File: src/rtl/if_id_stage.sv
// IF/ID pipeline stage: drives the fetch address, captures PC and instruction into the
// IF/ID register, and handles load-use stalls, flush squash windows and misaligned fetches.
// Optional build macro IF_ID_PERF_COUNTERS_EN adds stall_count and bubble_count outputs.
module if_id_stage #(
   parameter logic [31:0] RESET_PC    = 32'h0000_0000,
   parameter int unsigned FLUSH_SLOTS = 2,
   parameter logic [31:0] NOP_INSTR   = 32'h0000_0013
) (
   input  logic        clock,
   input  logic        reset,
   input  logic [31:0] pc_in,
   input  logic        IFIDWrite,
   input  logic        flush,
   input  logic [31:0] instr_data,
   output logic [31:0] instr_addr,
   output logic [31:0] pc_old,
   output logic [31:0] if_id_pc,
   output logic [31:0] if_id_instr,
   output logic        if_id_valid,
   output logic        fetch_misaligned
`ifdef IF_ID_PERF_COUNTERS_EN
   ,
   output logic [31:0] stall_count,
   output logic [31:0] bubble_count
`endif
);

   typedef enum logic {StRun, StSquash} state_t;

   // Bubbles still owed after the flush edge itself.
   localparam logic [2:0] ReloadCnt  = 3'(FLUSH_SLOTS - 1);
   localparam bit         SingleSlot = (FLUSH_SLOTS == 1);

   state_t      r_state;
   logic [2:0]  r_cnt;
   logic [31:0] r_if_id_pc;
   logic [31:0] r_if_id_instr;
   logic        r_if_id_valid;
   logic        r_misaligned;

   logic        w_misaligned;
   logic        w_bubble;
   logic        w_stall;

   // Fetch address is a pure pass-through of the next-PC register, forced during reset.
   assign instr_addr = reset ? RESET_PC : pc_in;
   assign pc_old     = instr_addr;

   assign w_misaligned = (pc_in[1:0] != 2'b00);
   assign w_stall      = !flush && (r_state == StRun) && !IFIDWrite;
   assign w_bubble     = flush || (r_state == StSquash) ||
                         ((r_state == StRun) && IFIDWrite && w_misaligned);

   // IF/ID register and squash state machine; priority flush > squash > stall > load.
   always_ff @(posedge clock) begin
      if (reset) begin
         r_state       <= StRun;
         r_cnt         <= 3'd0;
         r_if_id_pc    <= RESET_PC;
         r_if_id_instr <= NOP_INSTR;
         r_if_id_valid <= 1'b0;
         r_misaligned  <= 1'b0;
      end else if (flush) begin
         r_if_id_pc    <= pc_in;
         r_if_id_instr <= NOP_INSTR;
         r_if_id_valid <= 1'b0;
         if (SingleSlot) begin
            r_state <= StRun;
            r_cnt   <= 3'd0;
         end else begin
            r_state <= StSquash;
            r_cnt   <= ReloadCnt;
         end
      end else if (r_state == StSquash) begin
         r_if_id_pc    <= pc_in;
         r_if_id_instr <= NOP_INSTR;
         r_if_id_valid <= 1'b0;
         r_cnt         <= r_cnt - 3'd1;
         if (r_cnt == 3'd1) begin
            r_state <= StRun;
         end
      end else if (!IFIDWrite) begin
         r_if_id_pc    <= r_if_id_pc;
         r_if_id_instr <= r_if_id_instr;
         r_if_id_valid <= r_if_id_valid;
      end else if (w_misaligned) begin
         r_if_id_pc    <= pc_in;
         r_if_id_instr <= NOP_INSTR;
         r_if_id_valid <= 1'b0;
         r_misaligned  <= 1'b1;
      end else begin
         r_if_id_pc    <= pc_in;
         r_if_id_instr <= instr_data;
         r_if_id_valid <= 1'b1;
      end
   end

   assign if_id_pc         = r_if_id_pc;
   assign if_id_instr      = r_if_id_instr;
   assign if_id_valid      = r_if_id_valid;
   assign fetch_misaligned = r_misaligned;

`ifdef IF_ID_PERF_COUNTERS_EN
   logic [31:0] r_stall_count;
   logic [31:0] r_bubble_count;

   // Saturating event counters for stall cycles and bubble loads.
   always_ff @(posedge clock) begin
      if (reset) begin
         r_stall_count  <= 32'd0;
         r_bubble_count <= 32'd0;
      end else begin
         if (w_stall && (r_stall_count != 32'hFFFF_FFFF)) begin
            r_stall_count <= r_stall_count + 32'd1;
         end
         if (w_bubble && (r_bubble_count != 32'hFFFF_FFFF)) begin
            r_bubble_count <= r_bubble_count + 32'd1;
         end
      end
   end

   assign stall_count  = r_stall_count;
   assign bubble_count = r_bubble_count;
`else
   logic w_unused;
   assign w_unused = w_stall ^ w_bubble;
`endif

endmodule

File: config.mk
export PLATFORM = asap7
export DESIGN_NAME = if_id_stage
export DESIGN_NICKNAME = d
export VERILOG_FILES = /design/src/rtl/if_id_stage.sv
export SDC_FILE = /design/constraint.sdc
export NUM_CORES = 1
export LEC_CHECK = 0
export BUFFER_PORTS_ARGS = -buffer_cell BUFx2_ASAP7_75t_R
export CELL_PAD_IN_SITES_DETAIL_PLACEMENT = 2
export CELL_PAD_IN_SITES_GLOBAL_PLACEMENT = 2
export CORE_ASPECT_RATIO = 1.2
export CORE_MARGIN = 1.2
export CORE_UTILIZATION = 27
export CORNER = TC
export CTS_CLUSTER_DIAMETER = 5
export DETAILED_ROUTE_END_ITERATION = 8
export PLACE_DENSITY_LB_ADDON = 0.1
export REMOVE_ABC_BUFFERS = 1
export SYNTH_ARGS = -nofsm -noshare
export SYNTH_HDL_FRONTEND = slang
export SYNTH_SLANG_ARGS = --single-unit
File: constraint.sdc
# times in ps, capacitances in fF
create_clock -name clock -period 240 [get_ports clock]
set_input_delay 48 -clock clock [delete_from_list [all_inputs] [get_ports clock]]
set_output_delay 48 -clock clock [all_outputs]
set_load 5 [all_outputs]
==> flow_summary_export.csv, run 1 <==
group,metric,value,unit
cells_and_area,stdcell_count,686,
synthesis,synth-seq-cells,70,
clock_tree,cts-root-buf,"BUFx4",
synthesis,ys_types,26,
synthesis,ys_warn_count,1,
global_route,grt_overflow,0,
synthesis,synth_top_area_frac,0.406,
placement,dp.cells,671,
clock_tree,htreeDepth,3,
route,first_pass_iters,3,
clock_tree,postCtsSetupRepairBufs,0,
clock_tree,clockBufferDepth,2,
cells_and_area,finish.net_count,642,
die,start_util,0.278,
route,drt_iter0_markers,85,
cells_and_area,n_antenna_cell,0,
run,drv_cap,0,
sta,rsz0062_at_grt,"no",
worst_setup_path,required,192,ps
clock_tree,cts_resized,0,
clock_tree,numCtsBuffers,9,
worst_setup_path,end_kind,"output port",
cells_and_area,syn_to_final_growth,28.6,%
sta,setup_viol,0,
sta,hold_viol,0,
placement,io_buffers,197,
placement,hpwl,1090,µm
worst_setup_path,r2r_end,"if_id_pc[19]",
route,wl_per_cell,2.11,µm
worst_setup_path,cp-startpoint,"reset",
worst_hold_path,hold_path_end,"r_cnt[1]",
placement,gp_congestion,0.516,
route,ant_nets,0,
power_and_ir_drop,leakage,59.9,nW
clock_tree,clk_pin_slew,22,ps
power_and_ir_drop,peakVddDrop,0.00252,V
synthesis,syn_inst,422,
die,fp-row-count,54,
sta,fin_worst_skew,3.42,ps
die,dieWidth,14.9,µm
route,wirelength,1450,µm
synthesis,synthTopCellsByArea,"DFFHQNx1 (41%), AND5x1 (7.6%), BUFx2 (7.1%)",
synthesis,syn_area,50.3,µm²
worst_setup_path,r2r_slack,23,ps
cells_and_area,nFillCells,1161,
global_route,grt_pass1_wl,2230,µm
worst_hold_path,hold_start,"flush",
worst_setup_path,r2r_start,"r_state",
global_route,track_usage,0.0674,
die,core-area,181,µm²
worst_setup_path,start_kind,"input pin",
worst_setup_path,crit_arrival,184,ps
power_and_ir_drop,power_density,12100,nW/µm²
sta,tns,0,ps
worst_setup_path,worst-path-max-fanout,34,
worst_hold_path,hp-class,"input pin to flop",
sta,period_minus_slack,232,ps
synthesis,avgSynthCellArea,0.119,µm²
die,io_pins,198,
sta,finalCritPeriodShare,0.967,
clock_tree,postCtsHoldBufs,0,
die,die-area,258,µm²
sta,relSlewSlack,0.736,
synthesis,yosysTopAreaCell,"DFFHQNx1",
clock_tree,cts_tree,"done",
die,die_y,17.4,µm
global_route,grt_max_degree,39,
sta,maxClockFrequency,4310,MHz
sta,worst-slew-pin-transition,84.6,ps
clock_tree,cts_sinks,70,
global_route,grt_pass1_vias,4180,
route,drt-vias-per-instance,6.01,
sta,slew_viol_final,0,
worst_setup_path,reg2reg_depth,4,
outcome,outcome,"finished, final reports clean",
synthesis,synth-seq-area-share,0.406,
cells_and_area,drive_gt1_frac,0.559,
route,drc,0,
worst_hold_path,whs_path_depth,2,
route,dr_total_vias,4126,
clock_tree,clk_latency,62,ps
worst_setup_path,worstSetupPathType,"input pin to output port",
-- cell families after synthesis --
logic type                after synthesis  synth area share
and+or+nand+nor                       138             0.260
xor gates and xnor gates                1           0.00319
buffers and inverters                 142             0.187
DFF                                    70             0.406
AOI/OAI and AO/OA                      71             0.145
-- layout make-up --
type / count / area (µm²) / share of cell area
Multi-Input combinational cell: 210 / 20.5 / 0.317
Timing Repair Buffer: 207 / 15.6 / 0.242
Clock buffer: 15 / 1.57 / 0.0243
Inverter: 76 / 3.43 / 0.0529
Sequential cell: 70 / 20.4 / 0.315
Tap cell: 108 / 3.15 / 0.0486
-- state kept, by name, summed over array words and instances (netlist names) --
register and cells:
fetch_misaligned 1, if_id_instr 32, if_id_pc 32, if_id_valid 1
r_cnt 3, r_state 1
-- per-layer routing --
layer  routed length (µm)  global-route usage  vias to the layer above
M1                      -                   -                     1641
M2                    608               0.146                     2132
M6                      0                   0                        0
M4                    155              0.0355                       99
M7                      0                   0                        -
M5                     87              0.0327                        0
M3                    595               0.119                      254
-- layout by cell type (no fill, tap or decap) --
cell type / count
BUFx3: 3
BUFx2: 200
NOR2x1: 31
OR3x2: 1
AND5x1: 33
INVx1: 72
BUFx4: 9
INVx3: 1
NAND2x1: 1
OAI21x1: 3
DFFHQNx1: 70
BUFx10: 1
AO21x1: 8
AND2x2: 37
AO21x2: 26
XOR2x2: 1
OA21x2: 30
BUFx6f: 7
OA211x2: 2
OR4x1: 2
BUFx4f: 2
INVx2: 2
AOI21x1: 1
AOI211x1: 1
OR3x1: 1
AND3x1: 32
INVx4: 1
-- through the flow --
| stage | util | worst slack, ps | instance area (µm²) | hold slack, ps | total power, mW |
|---|---|---|---|---|---|
| after floorplan | - | -29.4 | 44.4 | 42.7 | 0.492 |
| after global placement | 0.349 | 15.4 | 63.2 | 53.4 | 0.570 |
| after detailed placement | 0.349 | 14.1 | 63.2 | 53.7 | 0.571 |
| after CTS | 0.357 | 13.8 | 64.7 | 5.56 | 0.794 |
| after global routing | 0.357 | 6.52 | 64.7 | 5.09 | 0.812 |
| final | 0.357 | 7.83 | 64.7 | 8.39 | 0.782 |
-- power breakdown --
part | switching (mW) | internal (mW)
clock | 0.116 | 0.112
sequential | 0.00612 | 0.359
combinational | 0.116 | 0.0729
-- critical path, cell delays in order --
cell and delay [ps]:
BUFx2 18, INVx2 12, BUFx6f 26, AND2x2 34, BUFx2 29
-- Yosys cell counts --
| cell type | instances |
|---|---|
| DFFHQNx1 | 70 |
| AO21x2 | 26 |
| OAI21x1 | 3 |
| XOR2x2 | 1 |
| OA21x2 | 30 |
| BUFx4f | 1 |
| AOI21x1 | 1 |
| NAND2x1 | 1 |
| BUFx12f | 1 |
| INVx4 | 1 |
| BUFx2 | 49 |
| AND2x2 | 37 |
| AOI211x1 | 1 |
| OR3x2 | 1 |
| NOR2x1 | 31 |
| AND3x1 | 32 |
| AO21x1 | 8 |
| OR4x1 | 2 |
| BUFx3 | 3 |
| INVx1 | 72 |
| INVx2 | 2 |
| AND5x1 | 33 |
| OR3x1 | 1 |
| OA211x2 | 2 |
| INVx3 | 1 |
| BUFx6f | 12 |
-- how the worst max path moves through the flow --
stage	end	slack [ps]	depth (start not counted)
after global routing	instr_addr[19]	7	5
after CTS	pc_old[16]	14	5
after detailed placement	pc_old[16]	14	5
after floorplan	if_id_pc[0]	-29	3
final	pc_old[19]	8	5
after global placement	pc_old[10]	15	5
Power figures use the tool's default switching activity.
==> run 2: changes to the inputs <==
CAP_MARGIN = 40   (was default)
RECOVER_POWER = 100   (was default)
==> flow_summary_export.csv, run 2 (synthesis results as in run 1) <==
group,metric,value,unit
outcome,outcome,"finished, final reports clean",
power_and_ir_drop,power_density,12100,nW/µm²
global_route,track_usage,0.0674,
run,drv_cap,0,
clock_tree,numCtsBuffers,9,
worst_setup_path,crit_path_top_delay_cell,"AND2x2",
power_and_ir_drop,switching_share,0.305,
die,io_pins,198,
worst_setup_path,crit_arrival,184,ps
worst_setup_path,required,192,ps
route,dr_total_vias,4126,
cells_and_area,syn_to_final_growth,28.4,%
route,wl_per_cell,2.11,µm
route,drc,0,
worst_hold_path,hp-class,"input pin to flop",
worst_setup_path,start_kind,"input pin",
route,first_pass_iters,3,
worst_setup_path,cp_slowest_stage_delay,34,ps
sta,relSlewSlack,0.706,
sta,setup_viol,0,
cells_and_area,finish.net_count,642,
sta,tns,0,ps
sta,hold_viol,0,
power_and_ir_drop,peakVddDrop,0.00252,V
sta,finalCritPeriodShare,0.968,
global_route,grt_pass1_wl,2230,µm
global_route,grt_max_degree,39,
worst_hold_path,whs_path_depth,2,
route,wl_m4,155,µm
sta,fin_worst_skew,3.42,ps
worst_setup_path,worst-path-max-fanout,34,
cells_and_area,stdcell_count,686,
clock_tree,cts_resized,0,
sta,rsz0062_at_grt,"no",
die,core-area,181,µm²
route,drt_iter0_markers,90,
die,fp-row-count,54,
sta,maxClockFrequency,4310,MHz
worst_setup_path,reg2reg_depth,4,
route,ant_nets,0,
clock_tree,clk_latency,62,ps
placement,dp.cells,671,
clock_tree,htreeDepth,3,
die,die_y,17.4,µm
cells_and_area,nFillCells,1163,
placement,gp_congestion,0.516,
sta,worst-slew-pin-transition,94.1,ps
route,wl_m3,595,µm
clock_tree,cts_sinks,70,
route,wirelength,1450,µm
clock_tree,postCtsHoldBufs,0,
power_and_ir_drop,p_int,0.543,mW
placement,hpwl,1090,µm
die,start_util,0.278,
cells_and_area,drive_gt1_frac,0.557,
worst_setup_path,path_cells,"BUFx2, INVx2, BUFx6f, AND2x2, BUFx2",
route,top_layer,"M5",
power_and_ir_drop,pwr-share-seq,0.467,
cells_and_area,n_antenna_cell,0,
route,drt-m2-wl,608,µm
die,dieWidth,14.9,µm
cells_and_area,mostFrequentLayoutCells,"BUFx2 (202), INVx1 (73), DFFHQNx1 (70)",
cells_and_area,final_common_cell,"BUFx2",
clock_tree,cts-root-buf,"BUFx4",
power_and_ir_drop,pwr-share-comb,0.241,
placement,io_buffers,197,
clock_tree,clk_pin_slew,22,ps
sta,period_minus_slack,232,ps
power_and_ir_drop,p_switching,0.238,mW
clock_tree,clockBufferDepth,2,
global_route,grt_overflow,0,
power_and_ir_drop,pwr-share-clk,0.292,
worst_setup_path,worstSetupPathType,"input pin to output port",
clock_tree,cts_tree,"done",
power_and_ir_drop,leakage,59.7,nW
worst_setup_path,end_kind,"output port",
die,die-area,258,µm²
global_route,grt_pass1_vias,4180,
sta,slew_viol_final,0,
clock_tree,postCtsSetupRepairBufs,0,
route,drt-vias-per-instance,6.01,
worst_setup_path,cpMostUsedCell,"BUFx2",
-- run 2: changes by cell type in the layout (fill, tap and decap cells not counted) --
cell,delta
BUFx3,-1
BUFx6f,-1
BUFx2,+2
INVx2,-1
INVx1,+1
-- run 2: critical path, delay by kind of cell --
family / cells / cell delay (ps)
AND/OR/NAND/NOR: 1 / 34
buffers and inverters: 4 / 85
-- run 2: path summary, 6_finish.rpt --
kind                                       start               end  slack [ps]
worst min register to register  fetch_misaligned  fetch_misaligned          53
worst max register to register           r_state      if_id_pc[19]          16
worst max-delay path                       reset        pc_old[19]           8
worst min-delay path                       flush          r_cnt[1]           8
-- run 2: power by group through the flow --
stage	sequential (mW)	combinational (mW)	clock, mW
2_1_floorplan	0.380	0.111	0
3_3_place_gp	0.379	0.191	0
3_5_place_dp	0.379	0.192	0
4_1_cts	0.365	0.192	0.236
5_1_grt	0.365	0.198	0.248
6_report	0.365	0.189	0.228
-- run 2: per-layer routing --
metal,global-route usage,vias up
M2,0.146,2130
M6,0,0
M4,0.0355,99
M7,0,-
M5,0.0327,0
M1,-,1641
M3,0.119,256
-- run 2: cell type report --
type	instances	area, µm²	area share
flip-flops and latches	70	20.4	0.316
inverters	76	3.41	0.0528
repair buffers	207	15.6	0.241
multi-input cells	210	20.5	0.318
clock buffers	15	1.57	0.0244
well taps	108	3.15	0.0487
-- run 2: per-stage QoR --
step / cell area (µm²) / power [mW] / hold slack [ps] / worst slack (ps) / util
5_1_grt: 64.6 / 0.811 / 5.09 / 6.52 / 0.357
3_3_place_gp: 63.2 / 0.570 / 53.4 / 15.4 / 0.349
2_1_floorplan: 44.4 / 0.492 / 42.7 / -29.4 / -
4_1_cts: 64.7 / 0.794 / 5.56 / 13.8 / 0.357
3_5_place_dp: 63.2 / 0.571 / 53.7 / 14.1 / 0.349
6_report: 64.6 / 0.782 / 8.39 / 7.77 / 0.357
